This run uses the ASAP7 PDK with modified .lib files. The gates' delay, capacitance and power values were changed, so the results differ from those of the original ASAP7. The other PDK files (.lef, .gds, wire RC) are unchanged.

File: src/rtl/cursor_select_ctrl_if.sv
// Bus between the cursor/selection controller and the rest of the matching game.
// master: the controller (drives cursor, selection and clear request).
// slave : the environment (buttons, tile memory, clear writer).
interface cursor_select_ctrl_if #(
  parameter int BITS_PER_BLOCK = 6,
  parameter int BLOCKS_WIDE    = 4,
  parameter int BLOCKS_HIGH    = 2
) ();
  localparam int N  = BLOCKS_WIDE * BLOCKS_HIGH;
  localparam int CW = BLOCKS_WIDE + 1;

  logic                        btn_up;
  logic                        btn_down;
  logic                        btn_left;
  logic                        btn_right;
  logic                        btn_sel;
  logic [BITS_PER_BLOCK*N-1:0] vid_mem;
  logic [CW-1:0]               cursor;
  logic [N-1:0]                selected;
  logic [1:0]                  selectedCount;
  logic                        clear_valid;
  logic [CW-1:0]               clear_idx_a;
  logic [CW-1:0]               clear_idx_b;
  logic                        clear_ready;
  logic                        match_fail;

  modport master (
    input  btn_up, btn_down, btn_left, btn_right, btn_sel, vid_mem, clear_ready,
    output cursor, selected, selectedCount, clear_valid, clear_idx_a, clear_idx_b,
           match_fail
  );

  modport slave (
    output btn_up, btn_down, btn_left, btn_right, btn_sel, vid_mem, clear_ready,
    input  cursor, selected, selectedCount, clear_valid, clear_idx_a, clear_idx_b,
           match_fail
  );
endinterface

File: src/rtl/cursor_select_ctrl.sv
// Player-input controller for the tile matching game: button synchronise and
// debounce, cursor movement over the grid, two-tile selection, match/mismatch
// resolution against vid_mem, and the clear handshake.
// Build option: define CURSOR_WRAP_EN to make cursor moves wrap at grid edges;
// without it the cursor stops at the edge.
module cursor_select_ctrl #(
  parameter int BITS_PER_BLOCK  = 6,
  parameter int BLOCKS_WIDE     = 4,
  parameter int BLOCKS_HIGH     = 2,
  parameter int DEBOUNCE_CYCLES = 250000,
  parameter int SHOW_CYCLES     = 25000000
) (
  input logic                 clk,
  input logic                 rst,
  cursor_select_ctrl_if.master bus
);
  localparam int N    = BLOCKS_WIDE * BLOCKS_HIGH;
  localparam int CW   = BLOCKS_WIDE + 1;
  localparam int DB_W = (DEBOUNCE_CYCLES > 1) ? $clog2(DEBOUNCE_CYCLES) : 1;
  localparam int SH_W = (SHOW_CYCLES > 1) ? $clog2(SHOW_CYCLES) : 1;

  localparam int BTN_UP    = 0;
  localparam int BTN_DOWN  = 1;
  localparam int BTN_LEFT  = 2;
  localparam int BTN_RIGHT = 3;
  localparam int BTN_SEL   = 4;

  typedef enum logic [1:0] {IDLE, COMPARE, CLEAR, SHOW} state_t;

  logic [4:0]            btn_raw;
  logic [4:0]            sync_p0;
  logic [4:0]            sync_p1;
  logic [4:0]            db_lvl;
  logic [DB_W-1:0]       db_cnt [5];
  logic [4:0]            press_p2;

  state_t                state;
  logic [CW-1:0]         cursor;
  logic [N-1:0]          selected;
  logic [1:0]            sel_cnt;
  logic                  clear_valid;
  logic [CW-1:0]         clear_idx_a;
  logic [CW-1:0]         clear_idx_b;
  logic                  match_fail;
  logic [SH_W-1:0]       show_cnt;

  logic [CW-1:0]         cur_next;
  int                    row_c;
  int                    col_c;
  logic                  move_any;
  logic                  sel_go;
  logic [N-1:0]          cur_mask;
  logic [BITS_PER_BLOCK-1:0] cur_code;
  logic [CW-1:0]         lo_idx;
  logic [CW-1:0]         hi_idx;
  logic                  lo_found;
  logic [BITS_PER_BLOCK-1:0] code_lo;
  logic [BITS_PER_BLOCK-1:0] code_hi;

  assign btn_raw = {bus.btn_sel, bus.btn_right, bus.btn_left, bus.btn_down, bus.btn_up};

  // Stage p0/p1: two-flop synchroniser; stage p2: debounce and press-edge pulse
  always_ff @(posedge clk) begin
    if (rst) begin
      sync_p0  <= '0;
      sync_p1  <= '0;
      db_lvl   <= '0;
      press_p2 <= '0;
      for (int i = 0; i < 5; i++) db_cnt[i] <= '0;
    end else begin
      sync_p0 <= btn_raw;
      sync_p1 <= sync_p0;
      for (int i = 0; i < 5; i++) begin
        press_p2[i] <= 1'b0;
        if (sync_p1[i] == db_lvl[i]) begin
          db_cnt[i] <= '0;
        end else if (db_cnt[i] == DB_W'(DEBOUNCE_CYCLES - 1)) begin
          db_lvl[i]   <= sync_p1[i];
          db_cnt[i]   <= '0;
          press_p2[i] <= sync_p1[i];
        end else begin
          db_cnt[i] <= db_cnt[i] + 1'b1;
        end
      end
    end
  end

  // Next cursor position from the highest-priority move pulse
  always_comb begin
    cur_next = cursor;
    row_c    = int'(cursor) / BLOCKS_WIDE;
    col_c    = int'(cursor) % BLOCKS_WIDE;
    if (press_p2[BTN_UP]) begin
      if (row_c > 0) cur_next = CW'(int'(cursor) - BLOCKS_WIDE);
`ifdef CURSOR_WRAP_EN
      else cur_next = CW'(int'(cursor) + BLOCKS_WIDE * (BLOCKS_HIGH - 1));
`endif
    end else if (press_p2[BTN_DOWN]) begin
      if (row_c < BLOCKS_HIGH - 1) cur_next = CW'(int'(cursor) + BLOCKS_WIDE);
`ifdef CURSOR_WRAP_EN
      else cur_next = CW'(int'(cursor) - BLOCKS_WIDE * (BLOCKS_HIGH - 1));
`endif
    end else if (press_p2[BTN_LEFT]) begin
      if (col_c > 0) cur_next = CW'(int'(cursor) - 1);
`ifdef CURSOR_WRAP_EN
      else cur_next = CW'(int'(cursor) + BLOCKS_WIDE - 1);
`endif
    end else if (press_p2[BTN_RIGHT]) begin
      if (col_c < BLOCKS_WIDE - 1) cur_next = CW'(int'(cursor) + 1);
`ifdef CURSOR_WRAP_EN
      else cur_next = CW'(int'(cursor) - (BLOCKS_WIDE - 1));
`endif
    end
  end

  assign move_any = |press_p2[BTN_RIGHT:BTN_UP];
  assign sel_go   = press_p2[BTN_SEL] & ~move_any;
  assign cur_mask = N'(1) << cursor;
  assign cur_code = bus.vid_mem[int'(cursor)*BITS_PER_BLOCK +: BITS_PER_BLOCK];

  // Locate the lower and higher selected tile for the compare step
  always_comb begin
    lo_idx   = '0;
    hi_idx   = '0;
    lo_found = 1'b0;
    for (int i = 0; i < N; i++) begin
      if (selected[i]) begin
        if (!lo_found) lo_idx = CW'(i);
        lo_found = 1'b1;
        hi_idx   = CW'(i);
      end
    end
  end

  assign code_lo = bus.vid_mem[int'(lo_idx)*BITS_PER_BLOCK +: BITS_PER_BLOCK];
  assign code_hi = bus.vid_mem[int'(hi_idx)*BITS_PER_BLOCK +: BITS_PER_BLOCK];

  // Cursor register and selection FSM; all outputs registered here
  always_ff @(posedge clk) begin
    if (rst) begin
      state       <= IDLE;
      cursor      <= '0;
      selected    <= '0;
      sel_cnt     <= '0;
      clear_valid <= 1'b0;
      clear_idx_a <= '0;
      clear_idx_b <= '0;
      match_fail  <= 1'b0;
      show_cnt    <= '0;
    end else begin
      cursor     <= cur_next;
      match_fail <= 1'b0;
      case (state)
        IDLE: begin
          if (sel_go && (cur_code != '0)) begin
            if ((selected & cur_mask) != '0) begin
              selected <= selected & ~cur_mask;
              sel_cnt  <= sel_cnt - 2'd1;
            end else begin
              selected <= selected | cur_mask;
              sel_cnt  <= sel_cnt + 2'd1;
              if (sel_cnt == 2'd1) state <= COMPARE;
            end
          end
        end
        COMPARE: begin
          if (code_lo == code_hi) begin
            clear_idx_a <= lo_idx;
            clear_idx_b <= hi_idx;
            clear_valid <= 1'b1;
            state       <= CLEAR;
          end else begin
            match_fail <= 1'b1;
            show_cnt   <= SH_W'(SHOW_CYCLES - 1);
            state      <= SHOW;
          end
        end
        CLEAR: begin
          if (bus.clear_ready) begin
            clear_valid <= 1'b0;
            selected    <= '0;
            sel_cnt     <= '0;
            state       <= IDLE;
          end
        end
        SHOW: begin
          if (show_cnt == '0) begin
            selected <= '0;
            sel_cnt  <= '0;
            state    <= IDLE;
          end else begin
            show_cnt <= show_cnt - 1'b1;
          end
        end
        default: state <= IDLE;
      endcase
    end
  end

  assign bus.cursor        = cursor;
  assign bus.selected      = selected;
  assign bus.selectedCount = sel_cnt;
  assign bus.clear_valid   = clear_valid;
  assign bus.clear_idx_a   = clear_idx_a;
  assign bus.clear_idx_b   = clear_idx_b;
  assign bus.match_fail    = match_fail;
endmodule

File: src/flat_wrapper.sv
// flat-port wrapper written by rule: the top's interface ports become plain ports
module cursor_select_ctrl_flat 
#(
  parameter int BITS_PER_BLOCK  = 6,
  parameter int BLOCKS_WIDE     = 4,
  parameter int BLOCKS_HIGH     = 2,
  parameter int DEBOUNCE_CYCLES = 250000,
  parameter int SHOW_CYCLES     = 25000000
)
  (clk, rst, bus_btn_up, bus_btn_down, bus_btn_left, bus_btn_right, bus_btn_sel, bus_vid_mem, bus_clear_ready, bus_cursor, bus_selected, bus_selectedCount, bus_clear_valid, bus_clear_idx_a, bus_clear_idx_b, bus_match_fail);
  cursor_select_ctrl_if #(.BITS_PER_BLOCK(BITS_PER_BLOCK), .BLOCKS_WIDE(BLOCKS_WIDE), .BLOCKS_HIGH(BLOCKS_HIGH)) bus_i ();
  input logic clk;
  input logic rst;
  input wire logic [$bits(bus_i.btn_up)-1:0] bus_btn_up;
  input wire logic [$bits(bus_i.btn_down)-1:0] bus_btn_down;
  input wire logic [$bits(bus_i.btn_left)-1:0] bus_btn_left;
  input wire logic [$bits(bus_i.btn_right)-1:0] bus_btn_right;
  input wire logic [$bits(bus_i.btn_sel)-1:0] bus_btn_sel;
  input wire logic [$bits(bus_i.vid_mem)-1:0] bus_vid_mem;
  input wire logic [$bits(bus_i.clear_ready)-1:0] bus_clear_ready;
  output wire logic [$bits(bus_i.cursor)-1:0] bus_cursor;
  output wire logic [$bits(bus_i.selected)-1:0] bus_selected;
  output wire logic [$bits(bus_i.selectedCount)-1:0] bus_selectedCount;
  output wire logic [$bits(bus_i.clear_valid)-1:0] bus_clear_valid;
  output wire logic [$bits(bus_i.clear_idx_a)-1:0] bus_clear_idx_a;
  output wire logic [$bits(bus_i.clear_idx_b)-1:0] bus_clear_idx_b;
  output wire logic [$bits(bus_i.match_fail)-1:0] bus_match_fail;
  assign bus_i.btn_up = bus_btn_up;
  assign bus_i.btn_down = bus_btn_down;
  assign bus_i.btn_left = bus_btn_left;
  assign bus_i.btn_right = bus_btn_right;
  assign bus_i.btn_sel = bus_btn_sel;
  assign bus_i.vid_mem = bus_vid_mem;
  assign bus_i.clear_ready = bus_clear_ready;
  assign bus_cursor = bus_i.cursor;
  assign bus_selected = bus_i.selected;
  assign bus_selectedCount = bus_i.selectedCount;
  assign bus_clear_valid = bus_i.clear_valid;
  assign bus_clear_idx_a = bus_i.clear_idx_a;
  assign bus_clear_idx_b = bus_i.clear_idx_b;
  assign bus_match_fail = bus_i.match_fail;
  cursor_select_ctrl #(.BITS_PER_BLOCK(BITS_PER_BLOCK), .BLOCKS_WIDE(BLOCKS_WIDE), .BLOCKS_HIGH(BLOCKS_HIGH), .DEBOUNCE_CYCLES(DEBOUNCE_CYCLES), .SHOW_CYCLES(SHOW_CYCLES)) u_core (.clk(clk), .rst(rst), .bus(bus_i));
endmodule
File: config.mk
export PLATFORM = asap7
export DESIGN_NAME = cursor_select_ctrl_flat
export DESIGN_NICKNAME = d
export VERILOG_FILES = /design/src/rtl/cursor_select_ctrl_if.sv /design/src/rtl/cursor_select_ctrl.sv /design/src/flat_wrapper.sv
export SDC_FILE = /design/constraint.sdc
export NUM_CORES = 1
export LEC_CHECK = 0
export ABC_CLOCK_PERIOD_IN_PS = 400
export BC_NLDM_LIB_FILES = /design/modified/asap7sc7p5t_AO_RVT_FF_nldm_211120.lib /design/modified/asap7sc7p5t_INVBUF_RVT_FF_nldm_220122.lib /design/modified/asap7sc7p5t_OA_RVT_FF_nldm_211120.lib /design/modified/asap7sc7p5t_SIMPLE_RVT_FF_nldm_211120.lib /design/modified/asap7sc7p5t_SEQ_RVT_FF_nldm_220123.lib
export BUFFER_PORTS_ARGS = -buffer_cell BUFx2_ASAP7_75t_R
export CAP_MARGIN = 20
export CORE_UTILIZATION = 58
export CORNER = BC
export CTS_CLUSTER_SIZE = 14
export DETAILED_ROUTE_END_ITERATION = 8
export PLACE_DENSITY = 0.79
export SETUP_SLACK_MARGIN = 10.0
export SLEW_MARGIN = 10
export SYNTH_ARGS = -nofsm -noshare
export SYNTH_HDL_FRONTEND = slang
export SYNTH_SLANG_ARGS = --single-unit
File: constraint.sdc
# times in ps, capacitances in fF
create_clock -name clk -period 400 [get_ports clk]
set_clock_uncertainty 15 [all_clocks]
set_input_delay 40 -clock clk [delete_from_list [all_inputs] [get_ports clk]]
set_output_delay 40 -clock clk [all_outputs]
set_load 2 [all_outputs]
File: asap7_excerpts/config.mk
# From asap7/config.mk (excerpt)
# The design's config.mk overrides what is set with ?=.
export DONT_USE_CELLS          = *x1p*_ASAP7* *xp*_ASAP7*
export DONT_USE_CELLS          += SDF* ICG*
export IO_PLACER_H             ?= M4
export IO_PLACER_V             ?= M5
export MIN_ROUTING_LAYER       ?= M2
export MIN_CLK_ROUTING_LAYER   ?= M4
export MAX_ROUTING_LAYER       ?= M7
File: asap7_excerpts/tech.lef
# From asap7/lef/asap7_tech_1x_201209.lef (excerpt)
LAYER M1
  TYPE ROUTING ;
  DIRECTION VERTICAL ;
  PITCH 0.036 ;
  WIDTH 0.018 ;
END M1
LAYER M2
  TYPE ROUTING ;
  DIRECTION HORIZONTAL ;
  WIDTH 0.018 ;
  PITCH 0.045 0.036 ;
END M2
LAYER M3
  TYPE ROUTING ;
  DIRECTION VERTICAL ;
  PITCH 0.036 ;
  WIDTH 0.018 ;
END M3
LAYER M4
  TYPE ROUTING ;
  DIRECTION HORIZONTAL ;
  PITCH 0.048 ;
  WIDTH 0.024 ;
END M4
LAYER M5
  TYPE ROUTING ;
  DIRECTION VERTICAL ;
  PITCH 0.048 ;
  WIDTH 0.024 ;
END M5
LAYER M6
  TYPE ROUTING ;
  DIRECTION HORIZONTAL ;
  PITCH 0.064 ;
  WIDTH 0.032 ;
END M6
LAYER M7
  TYPE ROUTING ;
  DIRECTION VERTICAL ;
  PITCH 0.064 ;
  WIDTH 0.032 ;
  TYPE ROUTING ;
  DIRECTION VERTICAL ;
END M7
# From asap7/lef/asap7sc7p5t_28_R_1x_220121a.lef (excerpt)
SITE asap7sc7p5t
  CLASS CORE ;
  SIZE 0.054 BY 0.270 ;
END asap7sc7p5t
File: asap7_excerpts/setRC.tcl
# From asap7/setRC.tcl (excerpt)
# Resistance in kohm and capacitance in fF, per um of wire. Final timing uses extracted values instead.
set_layer_rc -layer M2 -resistance 4.62311E-02 -capacitance 1.84542E-01
set_layer_rc -layer M3 -resistance 3.63251E-02 -capacitance 1.53955E-01
set_layer_rc -layer M4 -resistance 2.03083E-02 -capacitance 1.89434E-01
set_layer_rc -layer M5 -resistance 1.93005E-02 -capacitance 1.71593E-01
set_layer_rc -layer M6 -resistance 1.18619E-02 -capacitance 1.76146E-01
set_layer_rc -layer M7 -resistance 1.25311E-02 -capacitance 1.47030E-01
set_wire_rc -signal -resistance 3.23151E-02 -capacitance 1.73323E-01
set_wire_rc -clock -resistance 5.13971E-02 -capacitance 1.44549E-01
File: asap7_excerpts/modified/cells.lib
/* modified .lib: these are not the original PDK's values */
/* Excerpt of the modified library that the flow read. Cells: for some kinds of gate, the type with
   the most instances after synthesis (run 1). It also covers part of the worst setup path after
   layout (run 1). Delay tables are given for some arcs of that path, cut to the rows and columns
   near its slews and loads. Of an arc's conditions, only those that set its delay on the path are
   kept. Further tables are examples, with their first few index points only. All files have the
   units and conditions of the first. Everything else is left out. */
/* /design/modified/asap7sc7p5t_AO_RVT_FF_nldm_211120.lib (modified) */
library (asap7sc7p5t_AO_RVT_FF_nldm_211120) {
  delay_model : table_lookup;
  capacitive_load_unit (1,ff);
  leakage_power_unit : "1pW";
  time_unit : "1ps";
  voltage_unit : "1V";
  nom_voltage : 0.77;
  lu_table_template (delay_template_7x7_x1) {
    variable_1 : input_net_transition;
    variable_2 : total_output_net_capacitance;
  }
  cell (AO21x1_ASAP7_75t_R) {
    area : 0.08748;
    leakage_power () {
      value : 60.6912;
    }
    pin (Y) {
      direction : output;
      function : "(A1 * A2) + (B)";
      max_capacitance : 46.08;
    }
    pin (A1) {
      direction : input;
      capacitance : 0.508407;
      rise_capacitance : 0.508407;
      fall_capacitance : 0.50151;
    }
    pin (A2) {
      direction : input;
      capacitance : 0.520022;
      rise_capacitance : 0.520022;
      fall_capacitance : 0.519881;
    }
    pin (B) {
      direction : input;
      capacitance : 0.52026;
      rise_capacitance : 0.513991;
      fall_capacitance : 0.52026;
    }
  }
  cell (AO22x1_ASAP7_75t_R) {
    area : 0.13122;
    pin (Y) {
      direction : output;
      function : "(A1 * A2) + (B1 * B2)";
      max_capacitance : 46.08;
      timing () {
        related_pin : "B1";
        timing_sense : positive_unate;
        timing_type : combinational;
        when : "(!A1 * A2 * B2)";
        cell_fall (delay_template_7x7_x1) {
          index_1 ("5, 10, 20");
          index_2 ("23.04, 46.08");
          values ( \
            "47.261, 82.3997", \
            "48.1921, 83.3375", \
            "50.2267, 85.371" \
          );
        }
      }
    }
    pin (A1) {
      direction : input;
      capacitance : 0.340399;
      rise_capacitance : 0.340399;
      fall_capacitance : 0.340207;
    }
    pin (A2) {
      direction : input;
      capacitance : 0.369896;
      rise_capacitance : 0.365355;
      fall_capacitance : 0.369896;
    }
    pin (B1) {
      direction : input;
      capacitance : 0.360379;
      rise_capacitance : 0.360379;
      fall_capacitance : 0.356121;
    }
    pin (B2) {
      direction : input;
      capacitance : 0.382226;
      rise_capacitance : 0.382226;
      fall_capacitance : 0.381753;
    }
  }
}
/* /design/modified/asap7sc7p5t_INVBUF_RVT_FF_nldm_220122.lib (modified) */
library (asap7sc7p5t_INVBUF_RVT_FF_nldm_211120) {
  lu_table_template (delay_template_7x7_x1) {
    variable_1 : input_net_transition;
    variable_2 : total_output_net_capacitance;
  }
  cell (BUFx2_ASAP7_75t_R) {
    area : 0.0729;
    leakage_power () {
      value : 65.2339;
    }
    pin (Y) {
      direction : output;
      function : "A";
      max_capacitance : 92.16;
      timing () {
        related_pin : "A";
        timing_sense : positive_unate;
        timing_type : combinational;
        cell_rise (delay_template_7x7_x1) {
          index_1 ("5, 10");
          index_2 ("1.44, 2.88, 5.76");
          values ( \
            "8.72644, 10.2991, 13.0879", \
            "9.775, 11.3437, 14.1341" \
          );
        }
      }
    }
    pin (A) {
      direction : input;
      capacitance : 0.438552;
      rise_capacitance : 0.438552;
      fall_capacitance : 0.438297;
    }
  }
  cell (INVx1_ASAP7_75t_R) {
    area : 0.04374;
    leakage_power () {
      value : 23.8098;
    }
    pin (Y) {
      direction : output;
      function : "!A";
      max_capacitance : 46.08;
    }
    pin (A) {
      direction : input;
      capacitance : 0.451253;
      rise_capacitance : 0.451227;
      fall_capacitance : 0.451253;
    }
  }
  cell (INVx2_ASAP7_75t_R) {
    area : 0.05832;
    pin (Y) {
      direction : output;
      function : "!A";
      max_capacitance : 92.16;
      timing () {
        related_pin : "A";
        timing_sense : negative_unate;
        timing_type : combinational;
        cell_fall (delay_template_7x7_x1) {
          index_1 ("20, 40, 80");
          index_2 ("5.76, 11.52");
          values ( \
            "14.434, 21.4305", \
            "18.7439, 27.5242", \
            "24.0613, 36.0632" \
          );
        }
      }
    }
    pin (A) {
      direction : input;
      capacitance : 0.871497;
      rise_capacitance : 0.870863;
      fall_capacitance : 0.871497;
    }
  }
}
/* /design/modified/asap7sc7p5t_OA_RVT_FF_nldm_211120.lib (modified) */
library (asap7sc7p5t_OA_RVT_FF_nldm_211120) {
  lu_table_template (delay_template_7x7_x1) {
    variable_1 : input_net_transition;
    variable_2 : total_output_net_capacitance;
  }
  cell (OA21x2_ASAP7_75t_R) {
    area : 0.10206;
    leakage_power () {
      value : 71.0358;
    }
    pin (Y) {
      direction : output;
      function : "(A1 * B) + (A2 * B)";
      max_capacitance : 92.16;
    }
    pin (A1) {
      direction : input;
      capacitance : 0.420483;
      rise_capacitance : 0.414882;
      fall_capacitance : 0.420483;
    }
    pin (A2) {
      direction : input;
      capacitance : 0.440973;
      rise_capacitance : 0.440973;
      fall_capacitance : 0.440926;
    }
    pin (B) {
      direction : input;
      capacitance : 0.432698;
      rise_capacitance : 0.432698;
      fall_capacitance : 0.427891;
    }
  }
  cell (OAI21x1_ASAP7_75t_R) {
    area : 0.11664;
    pin (Y) {
      direction : output;
      function : "(!A1 * !A2) + (!B)";
      max_capacitance : 46.08;
      timing () {
        related_pin : "A1";
        timing_sense : negative_unate;
        timing_type : combinational;
        cell_rise (delay_template_7x7_x1) {
          index_1 ("10, 20");
          index_2 ("5.76, 11.52, 23.04");
          values ( \
            "16.7583, 27.9415, 50.106", \
            "19.2538, 30.312, 52.3854" \
          );
        }
      }
    }
    pin (A1) {
      direction : input;
      capacitance : 0.842663;
      rise_capacitance : 0.842663;
      fall_capacitance : 0.832946;
    }
    pin (A2) {
      direction : input;
      capacitance : 0.733666;
      rise_capacitance : 0.732775;
      fall_capacitance : 0.733666;
    }
    pin (B) {
      direction : input;
      capacitance : 0.937645;
      rise_capacitance : 0.937224;
      fall_capacitance : 0.937645;
    }
  }
}
/* /design/modified/asap7sc7p5t_SIMPLE_RVT_FF_nldm_211120.lib (modified) */
library (asap7sc7p5t_SIMPLE_RVT_FF_nldm_250407) {
  lu_table_template (delay_template_7x7) {
    variable_1 : input_net_transition;
    variable_2 : total_output_net_capacitance;
  }
  power_lut_template (power_template_7x7) {
    variable_1 : input_transition_time;
    variable_2 : total_output_net_capacitance;
  }
  cell (AND3x1_ASAP7_75t_R) {
    area : 0.08748;
    cell_leakage_power : 52.2307;
    leakage_power () {
      value : 52.2307;
    }
    pin (Y) {
      direction : output;
      function : "(A * B * C)";
      max_capacitance : 46.08;
      internal_power () {
        related_pin : "C";
        rise_power (power_template_7x7) {
          index_1 ("5, 10");
          index_2 ("0.72, 1.44, 2.88");
          values ( \
            "0.333155, 0.342202, 0.35312", \
            "0.323331, 0.332281, 0.343233" \
          );
        }
      }
    }
    pin (A) {
      direction : input;
      capacitance : 0.476925;
      rise_capacitance : 0.476268;
      fall_capacitance : 0.476925;
    }
    pin (B) {
      direction : input;
      capacitance : 0.447086;
      rise_capacitance : 0.447086;
      fall_capacitance : 0.438931;
    }
    pin (C) {
      direction : input;
      capacitance : 0.471154;
      rise_capacitance : 0.471154;
      fall_capacitance : 0.462439;
    }
  }
  cell (AND4x1_ASAP7_75t_R) {
    area : 0.10206;
    pin (Y) {
      direction : output;
      function : "(A * B * C * D)";
      max_capacitance : 46.08;
      timing () {
        related_pin : "D";
        timing_sense : positive_unate;
        timing_type : combinational;
        cell_rise (delay_template_7x7) {
          index_1 ("5, 10");
          index_2 ("0.72, 1.44, 2.88");
          values ( \
            "19.3866, 21.985, 26.3429", \
            "19.9238, 22.5198, 26.8722" \
          );
        }
      }
    }
    pin (A) {
      direction : input;
      capacitance : 0.480041;
      rise_capacitance : 0.479163;
      fall_capacitance : 0.480041;
    }
    pin (B) {
      direction : input;
      capacitance : 0.448117;
      rise_capacitance : 0.448117;
      fall_capacitance : 0.440421;
    }
    pin (C) {
      direction : input;
      capacitance : 0.446841;
      rise_capacitance : 0.446841;
      fall_capacitance : 0.438461;
    }
    pin (D) {
      direction : input;
      capacitance : 0.459941;
      rise_capacitance : 0.459941;
      fall_capacitance : 0.451029;
    }
  }
  cell (FAx1_ASAP7_75t_R) {
    area : 0.20412;
    cell_leakage_power : 97.4381;
    leakage_power () {
      value : 97.4381;
    }
    pin (CON) {
      direction : output;
      function : "(!A * !B) + (!A * !CI) + (!B * !CI)";
      max_capacitance : 46.08;
      timing () {
        related_pin : "A";
        timing_sense : negative_unate;
        timing_type : combinational;
        cell_rise (delay_template_7x7) {
          index_1 ("5, 10, 20");
          index_2 ("0.72, 1.44");
          values ( \
            "10.675, 13.5478", \
            "11.7043, 14.5867", \
            "13.5871, 16.4694" \
          );
        }
      }
    }
    pin (SN) {
      direction : output;
      function : "(A * B * !CI) + (A * !B * CI) + (!A * B * CI) + (!A * !B * !CI)";
      max_capacitance : 46.08;
    }
    pin (A) {
      direction : input;
      capacitance : 1.81852;
      rise_capacitance : 1.81852;
      fall_capacitance : 1.81685;
    }
    pin (B) {
      direction : input;
      capacitance : 1.99536;
      rise_capacitance : 1.99245;
      fall_capacitance : 1.99536;
    }
    pin (CI) {
      direction : input;
      capacitance : 1.46965;
      rise_capacitance : 1.46765;
      fall_capacitance : 1.46965;
    }
  }
  cell (NAND2x1_ASAP7_75t_R) {
    area : 0.08748;
    cell_leakage_power : 54.7671;
    leakage_power () {
      value : 54.7671;
    }
    pin (Y) {
      direction : output;
      function : "(!A) + (!B)";
      max_capacitance : 46.08;
      timing () {
        related_pin : "B";
        timing_sense : negative_unate;
        timing_type : combinational;
        cell_rise (delay_template_7x7) {
          index_1 ("40, 80, 160");
          index_2 ("0.72, 1.44");
          values ( \
            "10.5305, 13.4221", \
            "14.4172, 18.2247", \
            "20.4236, 25.3223" \
          );
        }
      }
      internal_power () {
        related_pin : "B";
        rise_power (power_template_7x7) {
          index_1 ("5, 10, 20");
          index_2 ("0.72, 1.44, 2.88");
          values ( \
            "0.240863, 0.263341, 0.283908", \
            "0.219681, 0.239183, 0.261867", \
            "0.212193, 0.223859, 0.239511" \
          );
        }
      }
    }
    pin (A) {
      direction : input;
      capacitance : 0.971082;
      rise_capacitance : 0.971082;
      fall_capacitance : 0.940779;
    }
    pin (B) {
      direction : input;
      capacitance : 0.972495;
      rise_capacitance : 0.971046;
      fall_capacitance : 0.972495;
    }
  }
  cell (NOR2x1_ASAP7_75t_R) {
    area : 0.08748;
    cell_leakage_power : 47.2491;
    leakage_power () {
      value : 47.2491;
    }
    pin (Y) {
      direction : output;
      function : "(!A * !B)";
      max_capacitance : 46.08;
      timing () {
        related_pin : "A";
        timing_sense : negative_unate;
        timing_type : combinational;
        cell_rise (delay_template_7x7) {
          index_1 ("5, 10");
          index_2 ("0.72, 1.44");
          values ( \
            "6.0407, 7.72253", \
            "7.12574, 8.86125" \
          );
        }
      }
    }
    pin (A) {
      direction : input;
      capacitance : 1.01318;
      rise_capacitance : 0.979058;
      fall_capacitance : 1.01318;
    }
    pin (B) {
      direction : input;
      capacitance : 1.0269;
      rise_capacitance : 1.0269;
      fall_capacitance : 1.02507;
    }
  }
  cell (OR3x1_ASAP7_75t_R) {
    area : 0.08748;
    cell_leakage_power : 77.9032;
    leakage_power () {
      value : 77.9032;
    }
    pin (Y) {
      direction : output;
      function : "(A) + (B) + (C)";
      max_capacitance : 46.08;
    }
    pin (A) {
      direction : input;
      capacitance : 0.614473;
      rise_capacitance : 0.614473;
      fall_capacitance : 0.613319;
    }
    pin (B) {
      direction : input;
      capacitance : 0.576396;
      rise_capacitance : 0.565372;
      fall_capacitance : 0.576396;
    }
    pin (C) {
      direction : input;
      capacitance : 0.607492;
      rise_capacitance : 0.595173;
      fall_capacitance : 0.607492;
    }
  }
  cell (OR4x1_ASAP7_75t_R) {
    area : 0.10206;
    pin (Y) {
      direction : output;
      function : "(A) + (B) + (C) + (D)";
      max_capacitance : 46.08;
      timing () {
        related_pin : "D";
        timing_sense : positive_unate;
        timing_type : combinational;
        cell_fall (delay_template_7x7) {
          index_1 ("5, 10");
          index_2 ("2.88, 5.76");
          values ( \
            "22.1516, 27.4604", \
            "22.6795, 27.9878" \
          );
        }
      }
    }
    pin (A) {
      direction : input;
      capacitance : 0.617514;
      rise_capacitance : 0.617514;
      fall_capacitance : 0.616057;
    }
    pin (B) {
      direction : input;
      capacitance : 0.576826;
      rise_capacitance : 0.566015;
      fall_capacitance : 0.576826;
    }
    pin (C) {
      direction : input;
      capacitance : 0.575594;
      rise_capacitance : 0.563686;
      fall_capacitance : 0.575594;
    }
    pin (D) {
      direction : input;
      capacitance : 0.592616;
      rise_capacitance : 0.57967;
      fall_capacitance : 0.592616;
    }
  }
  cell (TIELOx1_ASAP7_75t_R) {
    area : 0.04374;
    cell_leakage_power : 0.842978;
    leakage_power () {
      value : 0.842978;
    }
    pin (L) {
      direction : output;
      function : "0";
    }
  }
  cell (XNOR2x2_ASAP7_75t_R) {
    area : 0.16038;
    cell_leakage_power : 142.016;
    leakage_power () {
      value : 142.016;
    }
    pin (Y) {
      direction : output;
      function : "(A * B) + (!A * !B)";
      max_capacitance : 92.16;
    }
    pin (A) {
      direction : input;
      capacitance : 0.995661;
      rise_capacitance : 0.989764;
      fall_capacitance : 0.995661;
    }
    pin (B) {
      direction : input;
      capacitance : 0.933193;
      rise_capacitance : 0.933193;
      fall_capacitance : 0.84476;
    }
  }
  cell (XOR2x2_ASAP7_75t_R) {
    area : 0.16038;
    pin (Y) {
      direction : output;
      function : "(A * !B) + (!A * B)";
      max_capacitance : 92.16;
      timing () {
        related_pin : "B";
        timing_sense : non_unate;
        timing_type : combinational;
        cell_fall (delay_template_7x7) {
          index_1 ("5, 10, 20");
          index_2 ("1.44, 2.88");
          values ( \
            "14.827, 16.8629", \
            "15.7714, 17.8061", \
            "17.6115, 19.6445" \
          );
        }
      }
    }
    pin (A) {
      direction : input;
      capacitance : 0.91616;
      rise_capacitance : 0.845221;
      fall_capacitance : 0.91616;
    }
    pin (B) {
      direction : input;
      capacitance : 0.995201;
      rise_capacitance : 0.995201;
      fall_capacitance : 0.989184;
    }
  }
}
/* /design/modified/asap7sc7p5t_SEQ_RVT_FF_nldm_220123.lib (modified) */
library (asap7sc7p5t_SEQ_RVT_FF_nldm_220123) {
  lu_table_template (delay_template_7x7) {
    variable_1 : input_net_transition;
    variable_2 : total_output_net_capacitance;
  }
  power_lut_template (passive_power_template_7x1) {
    variable_1 : input_transition_time;
  }
  cell (DFFHQNx1_ASAP7_75t_R) {
    area : 0.2916;
    leakage_power () {
      value : 82.8839;
    }
    pin (QN) {
      direction : output;
      function : "IQN";
      max_capacitance : 46.08;
      timing () {
        related_pin : "CLK";
        timing_sense : non_unate;
        timing_type : rising_edge;
        cell_rise (delay_template_7x7) {
          index_1 ("5, 10");
          index_2 ("2.88, 5.76, 11.52");
          values ( \
            "26.7957, 32.5392, 42.5929", \
            "27.7655, 33.5219, 43.5838" \
          );
        }
      }
    }
    pin (CLK) {
      direction : input;
      capacitance : 0.349747;
      rise_capacitance : 0.346691;
      fall_capacitance : 0.349747;
      internal_power () {
        when : "(!D * !QN)";
        fall_power (passive_power_template_7x1) {
          index_1 ("5, 10, 20");
          values ( \
            "0.532855, 0.528554, 0.524725" \
          );
        }
      }
    }
    pin (D) {
      direction : input;
      capacitance : 0.416305;
      rise_capacitance : 0.416305;
      fall_capacitance : 0.414902;
    }
    ff (IQN,IQNN) {
      clocked_on : "CLK";
      next_state : "!D";
    }
  }
}
(results with the modified .lib)
# Yosys cells after proc, flatten, opt, wreduce, memory -nomap -nowiden
# Memories as Yosys holds them, arrays and structs flattened.
# Cells that the tools add are included.
# totals
regBits	74
mem_bits_rw	90
word_cells	261
mem_bits_ro	0
input_bits	56
latchBits	0
mem_count	1
out_inout_bits	27
# mem_list
name	depth	width	rd	rd_ports_with_merged_regs	wr	line	source
u_core.db_cnt	5	18	5	0	5	cursor_select_ctrl.sv:34	logic [DB_W-1:0] db_cnt [5];
# classes
div_mod_pow	0
n_mux	130
addsub	12
reduce_logical	28
n_shift	4
n_mul	3
eq_ne	26
order_cmp	4
bitwise_logic	32
# op_table
cell	count
18-bit two-way mux	15
48-bit by 32-bit variable part select with 6-bit output	3
5-bit two-way mux	21
18-bit by 1-bit adder with 18-bit output, second input constant	5
18-bit == test, second input constant	5
1-bit two-way mux	70
25-bit two-way mux	2
25-bit one-hot mux with 2 select lines	1
8-bit two-way mux	4
25-bit logical NOT	1
25-bit by 1-bit subtractor with 25-bit output, second input constant	1
8-bit one-hot mux with 3 select lines	1
2-bit two-way mux	9
8-bit bitwise AND	2
1-bit OR	15
3-bit OR reduction	5
5-bit by 2-bit multiplier with 7-bit output, second input constant	2
3-bit two-way mux	4
1-bit NOT	12
2-bit AND reduction	6
2-bit != test, second input constant	5
5-bit AND reduction	2
2-bit by 1-bit != test with 1-bit output, second input constant	4
8-bit NOT	1
other kinds (34)	43

# Logic depth before layout (Yosys ltp)
# Gate-level depths: netlist (run 1).
# logic_depth
ltp_word	20
depth_mapped	14
ltp_nobuf	10

# Worst setup path after synthesis (run 1)
# Ideal clock, no wire load.
# synth_timing
path_kind	reg-to-reg
start	register u_core.show_cnt[1]
end	register u_core.selected[4], in the netlist u_core.bus.selected[4]
arrival_ps	233.8
stages_incl_launch_ff	12
period_less_slack_ps	258.0
setup_time_ps	9.2
setup_slack_ps	142.0
required_ps	375.8
path_buffers	2
cell_sequence	DFFHQNx1 AND3x2 AND5x2 AND5x2 AND5x2 AO21x1 BUFx6f OA21x2 AND3x4 AND4x1 OA21x2 BUFx6f
# synth_between
elab_chain_len	3
# synth_lines
element	line	source
from (decl)	cursor_select_ctrl.sv:45	logic [SH_W-1:0] show_cnt;
from (signal assigned)	cursor_select_ctrl.sv:174	show_cnt <= SH_W'(SHOW_CYCLES - 1);
from (signal assigned)	cursor_select_ctrl.sv:192	show_cnt <= show_cnt - 1'b1;
25-bit logical NOT	cursor_select_ctrl.sv:187	if (show_cnt == '0) begin
2-bit by 1-bit != test with 1-bit output (no source line)	--	
4-bit AND reduction (no source line)	--	
to (signal assigned)	cursor_select_ctrl.sv:157	selected <= selected & ~cur_mask;
to (signal assigned)	cursor_select_ctrl.sv:160	selected <= selected | cur_mask;
to (decl)	cursor_select_ctrl.sv:39	logic [N-1:0] selected;
# Every way passes these cells.
# A chain may end at the register's enable or synchronous reset.

# Final worst setup path (run 1)
# layout_timing
start	register u_core.selected[7], in the netlist u_core.bus.selected[7]
end	register u_core.show_cnt[10]
# layout_between
elab_chain_len	6
word_cells_on_any_way	9
cone_classes	mul: 2; eq/ne: 2; shift: 2; mux: 2; reduce/logical: 1
# layout_lines
element	line	source
5-bit two-way mux / 3-bit two-way mux (equally long branches)	cursor_select_ctrl.sv:127	if (selected[i]) begin
5-bit by 2-bit multiplier with 7-bit output / 3-bit by 2-bit multiplier with 5-bit output (equally long branches)	cursor_select_ctrl.sv:135, cursor_select_ctrl.sv:136	
48-bit by 32-bit variable part select with 6-bit output (on tied branches)	cursor_select_ctrl.sv:135, cursor_select_ctrl.sv:136	
6-bit == test (*)	cursor_select_ctrl.sv:167	if (code_lo == code_hi) begin
2-bit != test (no source line) (*)	--	
3-bit AND reduction (no source line) (*)	--	
# Every way passes the cells marked *; elsewhere a longest branch is shown, timed or not.

# The excerpt's cells in the synthesized netlist (run 1)
# synth_cell_usage
cell	count	area_um2
DFFHQNx1	160	46.656
NAND2x1	138	12.072
AND3x1	112	9.798
INVx1	78	3.412
BUFx2	75	5.468
AO21x1	65	5.686
OR3x1	59	5.161
OA21x2	48	4.899
AND4x1	46	4.695
OR4x1	36	3.674
NOR2x1	32	2.799
OAI21x1	29	3.383
XNOR2x2	18	2.887
XOR2x2	15	2.406
FAx1	2	0.408
INVx2	2	0.117
AO22x1	1	0.131
TIELOx1	1	0.044
other types (20)	180	20.893
all cells	1097	134.588

# Slew, load and delay along the final worst setup path (run 1)
# Extracted parasitics: loads include the wires, and delays are computed at the effective capacitance, not at the whole load.
# layout_launch
path_kind	reg-to-reg
launch_clk_at_ps	36.6
# layout_arcs
cell	pins	edges	input_wire_delay_ps	input_transition_ps	load_fF	arc_delay_ps
DFFHQNx1	CLK to QN	rise to rise	0.0	7.9	9.77	39.7
INVx2	A to Y	rise to fall	0.8	42.6	6.43	19.9
AO21x1	A2 to Y	fall to fall	0.3	26.3	1.38	13.6
AO22x1	B1 to Y	fall to fall	0.1	7.1	26.96	51.3
NAND2x1	B to Y	fall to rise	4.9	98.0	0.84	16.4
AO21x1	A2 to Y	rise to rise	0.1	18.0	0.73	10.2
AND4x1	D to Y	rise to rise	0.1	5.3	2.31	24.6
XOR2x2	B to Y	rise to fall	0.1	18.0	0.97	16.5
OR4x1	D to Y	fall to fall	0.2	5.8	3.82	23.4
OAI21x1	A1 to Y	fall to rise	1.1	18.5	14.61	33.6
OA211x2	A1 to Y	rise to rise	4.3	73.3	0.71	23.9
# layout_capture
arrival_ps	321.9
required_ps	414.1
setup_slack_ps	92.1

(results with the modified .lib)
==> impl_metrics.csv, run 1 <==
group,metric,value,unit
global_route,grt_pass1_vias,8699,
logic_synthesis,synth_area_per_cell,0.123,um^2
routing,drtPass1Iterations,4,
logic_synthesis,yosysMostFrequentCell,"DFFHQNx1",
routing,drt-initial-drc-count,241,
timing,post-route-period-util,0.770,
pwr,p_per_area,6170,nW/um^2
floorplan,chipWidth,17.2,um
logic_synthesis,syn_inst,1097,
global_route,grt_use_total,0.0991,
global_route,grt_pass1_wl,4010,um
cts,clock-sinks,160,
logic_synthesis,synth_top_cell_by_area,"DFFHQNx1",
timing,fmax,3.25,GHz
logic_synthesis,ys_ff_latch,160,
routing,drtAntennaViolNets,0,
timing,setup-violations-final,0,
cts,htreeDepth,4,
timing,fin_tns_setup,0,ps
flow_run,drv_cap,0,
floorplan,io_pins,83,
cts,clock_latency,39,ps
routing,wl_m2,1000,um
final_layout,final_nets,1179,
logic_synthesis,ys_types,38,
setup_path,worstPathRequired,414,ps
routing,drcViolationCount,0,
setup_path,end_kind,"flip-flop",
logic_synthesis,async_flop_share,0,
run_status,status,"completed",
timing,worst-slew-pin-transition,120,ps
final_layout,area_growth,7.39,%
min_path,hp-start,"bus_btn_down",
setup_path,worst_setup_path_start_kind,"flip-flop",
pwr,ir_worst_vdd,0.00258,V
floorplan,dieArea,297,um^2
logic_synthesis,ys.flop_type,"DFFHQNx1",
placed_design,dpl_worst_slack,96.8,ps
logic_synthesis,yosys-top-cells-area,"DFFHQNx1 (35%), NAND2x1 (9.0%), AND3x1 (7.3%)",
timing,slew_viol_final,0,
setup_path,r2r_start,"u_core.bus.selected[7]",
cts,numCtsBuffers,17,
cts,cts.clk_slew.worst_paths,9,ps
pwr,p_leak,68.6,nW
setup_path,setup.worst_path.class,"flip-flop to flip-flop",
routing,avgRoutedWirePerCell,1.97,um
timing,fin_crit,308,ps
placed_design,dp_hpwl,1770,um
placed_design,gp_congestion,0.603,
routing,vias,9589,
routing,highest_layer,"M5",
routing,via_per_inst,7.70,
floorplan,die_y,17.2,um
cts,cts_setup_buffers,0,
setup_path,startpoint,"u_core.bus.selected[7]",
pwr,total_power,891,uW
floorplan,initial_core_util,0.587,
placed_design,portBuffers,78,
logic_synthesis,yosys_warnings,1,
logic_synthesis,syn_area,135,um^2
floorplan,rows,56,
min_path,hp-class,"primary input to flip-flop",
logic_synthesis,synth_top_area_share,0.347,
timing,finalWorstSetupSlack,92.1,ps
routing,wl_m4,212,um
cts,cts_tree,"built",
global_route,gr-total-overflow,0,
logic_synthesis,netlist_top_cells_count,"DFFHQNx1 (160), NAND2x1 (138), AND3x1 (112)",
floorplan,coreArea,229,um^2
global_route,grt_max_degree,30,
timing,fin_hold_ws,4.67,ps
timing,final_hold_viol_count,0,
logic_synthesis,yosysSeqAreaShare,0.347,
cts,clock-root-buffer,"BUFx4",
final_layout,drive_gt1_frac,0.270,
setup_path,worst-path-max-fanout,24,
routing,route.m3.wl,1190,um
timing,slew_headroom,0.625,
routing,routed_wl,2460,um
final_layout,diodes,0,
setup_path,worst_ep_arrival_time,322,ps
cts,cts.path.max_buffers,2,
timing,rsz0062_at_grt,"no",
## sequential cells by signal, summed over array words and instances (netlist names)
signal and flops:
u_core.db_cnt 90, u_core.show_cnt 25, u_core.bus.selected 8, u_core.bus.cursor 5
u_core.db_lvl 5, u_core.press_p2 5, u_core.sync_p0 5, u_core.sync_p1 5
u_core.bus.clear_idx_a 3, u_core.bus.clear_idx_b 3, u_core.bus.selectedCount 2, u_core.state 2
u_core.bus.clear_valid 1, u_core.bus.match_fail 1
## stage by stage
stage / area (um^2) / cells / util
4_1_cts: 145 / 1245 / 0.630
3_3_place_gp: 137 / 1209 / 0.599
6_report: 145 / 1245 / 0.630
3_5_place_dp: 137 / 1209 / 0.599
5_1_grt: 145 / 1245 / 0.630
2_1_floorplan: 135 / 1100 / -
## logic make-up (layout without fill, tap and decap cells)
group                    after synthesis  after routing  share of synthesized area
buffers and inverters                163            196                     0.0746
AND/OR/NAND/NOR                      528            528                      0.367
AO/OA/AOI/OAI                        210            210                      0.169
XOR/XNOR                              33             33                     0.0393
other                                  1              4                   0.000325
adder cells (fa/ha/maj)                2              2                    0.00303
flip-flops                           160            160                      0.347
## cells in the final DEF, fill, tap and decap left out, types with 3 or more instances in the layout
master,instances
XOR2x2,15
OR3x1,59
CKINVDCx6p67,4
NOR2x1,32
OAI21x1,29
AND3x1,112
OR2x2,27
AOI221x1,3
OR4x1,36
DFFHQNx1,160
AOI211x1,6
NOR3x1,10
BUFx2,83
AND2x2,46
OA21x2,48
AND5x2,3
AO21x1,65
AND5x1,16
AND4x1,46
BUFx10,16
AOI21x1,21
INVx1,78
NAND2x1,138
XNOR2x2,18
OA211x2,25
TIELOx1,4
BUFx12,3
AO32x1,5
## repair_timing
item,4_1_cts,5_1_grt
endpoints found under the hold margin,5,0
hold buffers,5,0
resized for setup,0,0
## critical path, cell delays in order, from the launching register on
cell and delay [ps]:
DFFHQNx1 40, INVx2 20, AO21x1 14, AO22x1 51, NAND2x1 16, AO21x1 10
AND4x1 25, XOR2x2 17, OR4x1 23, OAI21x1 34, OA211x2 24
## final cells by class
| type | count | area [um^2] |
|---|---|---|
| clock buffers | 20 | 4.07 |
| clock inverters | 11 | 2.77 |
| fillers | 1182 | 84.9 |
| inverters | 80 | 3.53 |
| multi-input cells | 773 | 77.8 |
| flip-flops and latches | 160 | 46.7 |
| well taps | 112 | 3.27 |
| tie cells | 4 | 0.175 |
| repair buffers | 85 | 6.23 |
## final timing paths
check / endpoint / slack (ps) / depth (start not counted)
hold reg to reg: u_core.sync_p1[1] / 6 / 1
setup reg to reg: u_core.show_cnt[10] / 92 / 10
hold / removal: u_core.sync_p0[1] / 5 / 3
setup / recovery: u_core.show_cnt[10] / 92 / 10
## where the power goes
part / total, mW / internal [mW] / switching [mW]
clock: 0.390 / 0.187 / 0.203
combinational: 0.0531 / 0.0231 / 0.0299
sequential: 0.448 / 0.446 / 0.00193
## per-layer routing
metal	GRT usage	vias up
M4	0.0258	64
M7	0	-
M6	0	0
M3	0.194	520
M2	0.243	5151
M1	-	3854
M5	0.0196	0
Power figures use the tool's default switching activity.
==> run 2, diff against run 1 <==
ABC_CLOCK_PERIOD_IN_PS = 290   (was 400)
clock period = 290 ps   (was 400 ps; I/O delays follow)
(results with the modified .lib)
==> impl_metrics.csv, run 2 (synthesis gave the netlist of run 1 again) <==
group,metric,value,unit
run_status,status,"completed",
routing,vias,9641,
global_route,grt_use_total,0.102,
cts,htreeDepth,4,
routing,via_per_inst,7.66,
setup_path,r2r_start,"u_core.bus.selected[2]",
routing,routed_wl,2520,um
cts,cts.path.max_buffers,2,
routing,wl_m2,951,um
global_route,grt_max_degree,38,
timing,setup-violations-final,0,
setup_path,timing.reg2reg.setup_slack,27,ps
final_layout,layout_commonest_cell,"DFFHQNx1",
setup_path,critPathSlowestCell,"DFFHQNx1",
timing,final_hold_viol_count,0,
final_layout,n_fill_cell,1191,
setup_path,startpoint,"u_core.bus.selected[2]",
floorplan,die_y,17.2,um
cts,cts.clk_slew.worst_paths,8,ps
cts,cts_setup_buffers,0,
flow_run,drv_cap,0,
final_layout,area_growth,7.99,%
cts,holdBufCountCts,10,
placed_design,portBuffers,78,
global_route,gr-total-overflow,0,
setup_path,worst-path-max-fanout,24,
global_route,grt_pass1_vias,8819,
routing,avgRoutedWirePerCell,2.00,um
timing,post-route-period-util,0.906,
setup_path,setup.worst_path.class,"flip-flop to flip-flop",
timing,fin_tns_setup,0,ps
floorplan,rows,56,
cts,clock-root-buffer,"BUFx4",
final_layout,top_register,"u_core.db_cnt",
timing,fmax,3.81,GHz
routing,drtPass1Iterations,4,
final_layout,reg_top3,"u_core.db_cnt (90), u_core.show_cnt (25), u_core.bus.selected (8)",
floorplan,io_pins,83,
routing,drcViolationCount,0,
routing,route.m3.wl,1260,um
final_layout,drive_gt1_frac,0.278,
final_layout,diodes,0,
setup_path,worstPathCellList,"AND2x2 > AND3x1 > AO22x1 > BUFx3 > NAND2x1 > AO21x1 > AND4x1 > XNOR2x2 > OR4x1 > OAI21x1 > BUFx3 > AOI221x1",
timing,worst-slew-pin-transition,80.1,ps
cts,clock_latency,39,ps
routing,drt-initial-drc-count,229,
global_route,grt_pass1_wl,4110,um
cts,cts_tree,"built",
setup_path,end_kind,"flip-flop",
pwr,total_power,1.22,mW
cts,ctsResizeCount,0,
min_path,hp-class,"primary input to flip-flop",
timing,fin_crit,263,ps
timing,slew_headroom,0.750,
final_layout,final_nets,1191,
placed_design,gp_congestion,0.582,
setup_path,cp-endpoint,"u_core.show_cnt[2]",
timing,slew_viol_final,0,
cts,clock-sinks,160,
routing,wl_m4,268,um
routing,drtAntennaViolNets,0,
setup_path,cpMostUsedCell,"BUFx3",
final_layout,largest_reg_flops,90,
placed_design,dp_hpwl,1770,um
setup_path,worst_setup_path_start_kind,"flip-flop",
setup_path,ff2ff_path_depth,12,
floorplan,initial_core_util,0.587,
floorplan,coreArea,229,um^2
floorplan,chipWidth,17.2,um
pwr,p_leak,69.4,nW
timing,rsz0062_at_grt,"no",
setup_path,worst_ep_arrival_time,280,ps
floorplan,dieArea,297,um^2
setup_path,critPathMaxStageDelay,30,ps
pwr,p_per_area,8410,nW/um^2
setup_path,worstPathRequired,308,ps
pwr,ir_worst_vdd,0.00350,V
cts,numCtsBuffers,17,
setup_path,r2r_end,"u_core.show_cnt[2]",
final_layout,layout_common_cells,"DFFHQNx1 (160), NAND2x1 (138), AND3x1 (112)",
run 2: changes by cell type in the layout (fill, tap and decap cells not counted), sizes merged:
cell	delta
BUF	+11
INV	+2
run 2: worst min-delay path by stage:
stage / start / endpoint / slack, ps / depth (start not counted)
floorplan: u_core.db_cnt[0][3] / u_core.db_cnt[0][3] / 5 / 1
global placement: u_core.db_cnt[2][3] / u_core.db_cnt[2][3] / 6 / 1
detailed placement: u_core.db_cnt[0][3] / u_core.db_cnt[0][3] / 6 / 1
CTS: bus_btn_sel / u_core.sync_p0[4] / 0.04 / 4
global route: bus_btn_up / u_core.sync_p0[0] / 0.2 / 4
finish: bus_clear_ready / u_core.bus.clear_valid / 2 / 4
run 2: report_power, final:
group	switching, mW	total, mW	leakage, nW	internal [mW]
combinational	0.0420	0.0750	51.3	0.0329
clock	0.289	0.529	3.64	0.240
sequential	0.00270	0.618	14.5	0.616
total	0.334	1.22	69.4	0.889
run 2: critical path: cells and delay by family, from the launching register on:
kind	cells	cell delay (ps)
and+or+nand+nor	5	89
AOI/OAI and AO/OA	4	58
buffers and inverters	2	35
DFF	1	30
xor gates and xnor gates	1	21
run 2: per-layer routing:
| metal | part of all wire | vias to the layer above | track usage |
|---|---|---|---|
| M1 | - | 3879 | - |
| M2 | 0.38 | 5157 | 0.240 |
| M3 | 0.50 | 551 | 0.207 |
| M4 | 0.11 | 54 | 0.0319 |
| M5 | 0.016 | 0 | 0.0180 |
| M6 | 0 | 0 | 0 |
| M7 | 0 | - | 0 |
run 2: area by class of cell:
type,instances,area [um^2],area share
tie,4,0.175,0.00120
clock inverter,13,2.96,0.0204
sequential,160,46.7,0.321
tap,112,3.27,0.0225
inverter,80,3.53,0.0243
multi-input combinational,773,77.8,0.536
timing repair buffer,97,7.25,0.0499
clock buffer,19,3.67,0.0253
run 2: through the flow:
step                utilization  cell area, um^2  hold slack, ps  cells  setup WS, ps
floorplan                     -              135            5.45   1100          32.0
global placement          0.601              138            5.92   1215          32.8
detailed placement        0.601              138            6.23   1215          29.5
CTS                       0.633              145          0.0375   1257          32.8
global route              0.634              145           0.199   1258          22.2
finish                    0.634              145            2.35   1258          27.3
==> run 3, diff against run 2 <==
CORE_ASPECT_RATIO = 1.5   (was default)
PLACE_DENSITY = 0.76   (was 0.79)
(results with the modified .lib)
==> impl_metrics.csv, run 3 (synthesis gave the netlist of run 1 again) <==
group,metric,value,unit
global_route,grt_pass1_wl,4140,um
cts,clock_latency,38,ps
timing,post-route-period-util,0.895,
routing,routed_wl,2530,um
final_layout,final_core_utilization,0.638,
final_layout,largest_reg_flops,90,
timing,worst-slew-pin-transition,87.7,ps
timing,final_hold_viol_count,0,
pwr,pwr-share-seq,0.511,
global_route,gr-total-overflow,0,
global_route,grt_use_total,0.104,
cts,cts_tree,"built",
timing,fin_crit,260,ps
floorplan,die_y,20.7,um
routing,drtPass1Iterations,4,
routing,route.m3.wl,1360,um
setup_path,worst_ep_arrival_time,273,ps
run_status,status,"completed",
pwr,p_clk_frac,0.428,
routing,drt-initial-drc-count,300,
setup_path,worst-path-max-fanout,24,
cts,cts.clk_slew.worst_paths,7,ps
placed_design,dpl.cell_count,1239,
placed_design,dp_hpwl,1850,um
routing,wl_m2,917,um
routing,drtAntennaViolNets,0,
cts,cts.path.max_buffers,2,
global_route,grt_pass1_vias,9114,
setup_path,worst_setup_path_start_kind,"flip-flop",
routing,via_per_inst,7.47,
final_layout,top_register,"u_core.db_cnt",
floorplan,chipWidth,14.4,um
setup_path,setup.worst_path.class,"flip-flop to flip-flop",
final_layout,diodes,0,
cts,clock-root-buffer,"BUFx4",
timing,rsz0062_at_grt,"no",
final_layout,drive_gt1_frac,0.279,
pwr,p_sw_frac,0.236,
timing,setup-violations-final,0,
placed_design,gp_congestion,0.586,
timing,fin_tns_setup,0,ps
final_layout,layout_commonest_cell,"DFFHQNx1",
global_route,grt_max_degree,33,
timing,slew_headroom,0.726,
setup_path,end_kind,"flip-flop",
min_path,hp-class,"primary input to flip-flop",
routing,vias,9578,
pwr,p_switching,287,uW
floorplan,initial_core_util,0.593,
routing,avgRoutedWirePerCell,1.97,um
final_layout,n_fill_cell,1267,
floorplan,dieArea,298,um^2
final_layout,layout_common_cells,"DFFHQNx1 (160), NAND2x1 (138), AND3x1 (112)",
cts,numCtsBuffers,17,
pwr,combPwrFrac,0.062,
floorplan,rows,68,
pwr,p_per_area,8380,nW/um^2
routing,drcViolationCount,0,
placed_design,portBuffers,78,
cts,clock-sinks,160,
final_layout,reg_top3,"u_core.db_cnt (90), u_core.show_cnt (25), u_core.bus.selected (8)",
floorplan,coreArea,227,um^2
routing,highest_layer,"M5",
floorplan,io_pins,83,
pwr,p_int,927,uW
final_layout,final_nets,1192,
routing,wl_m4,175,um
final_layout,fin_cells,1283,
timing,slew_viol_final,0,
setup_path,worstPathRequired,304,ps
final_layout,area_growth,7.64,%
pwr,ir_worst_vdd,0.00314,V
timing,fmax,3.85,GHz
flow_run,drv_cap,0,
pwr,p_leak,69.5,nW
cts,htreeDepth,4,
## run 3: timing repair
action,in CTS,in global routing
setup endpoints to repair,0,0
resized for setup,0,0
hold endpoints to repair,11,0
hold buffers,12,0
setup buffers,0,0
## run 3: worst paths after layout
| path | startpoint | end | slack, ps | cells after the start |
|---|---|---|---|---|
| min | bus_btn_sel | u_core.sync_p0[4] | 3 | 4 |
| max reg2reg | u_core.bus.selected[2] | u_core.show_cnt[7] | 30 | 12 |
| max | u_core.bus.selected[2] | u_core.show_cnt[7] | 30 | 12 |
| min reg2reg | u_core.sync_p0[3] | u_core.sync_p1[3] | 5 | 1 |
## run 3: critical path: stages, from the launching register on
cell and delay [ps]:
DFFHQNx1 31, AND2x2 20, AND3x1 13, AO22x1 12, BUFx3 20, NAND2x1 10
AO21x1 9, AND4x1 24, XNOR2x2 20, OR4x1 23, OAI21x1 11, BUFx3 17
OA211x2 17
## run 3: power groups by stage
stage | sequential, mW | clock, mW | combinational [mW]
global placement | 0.632 | 0 | 0.0720
global route | 0.619 | 0.551 | 0.0783
CTS | 0.620 | 0.526 | 0.0745
detailed placement | 0.632 | 0 | 0.0718
finish | 0.620 | 0.519 | 0.0747
floorplan | 0.632 | 0 | 0.0478
## run 3: stage by stage
stage	cell area (um^2)	worst slack, ps	hold slack [ps]	power [mW]
CTS	145	34.7	1.27	1.22
detailed placement	139	34.2	6.23	0.704
floorplan	135	32.0	5.45	0.679
global placement	139	37.0	5.99	0.704
global route	145	23.7	0.394	1.25
finish	145	30.5	2.69	1.21
## run 3: cell type report
cell class	instances	area, um^2	area share
well taps	136	3.97	0.0274
clock buffers	26	4.86	0.0335
flip-flops and latches	160	46.7	0.322
multi-input cells	773	77.8	0.537
repair buffers	98	7.32	0.0505
inverters	80	3.53	0.0244
clock inverters	6	0.525	0.00362
tie cells	4	0.175	0.00121
## run 3: metal layers
| layer | vias up | GRT usage |
|---|---|---|
| M7 | - | 0 |
| M6 | 0 | 0 |
| M5 | 0 | 0.0317 |
| M4 | 68 | 0.0217 |
| M3 | 449 | 0.229 |
| M2 | 5180 | 0.220 |
| M1 | 3881 | - |
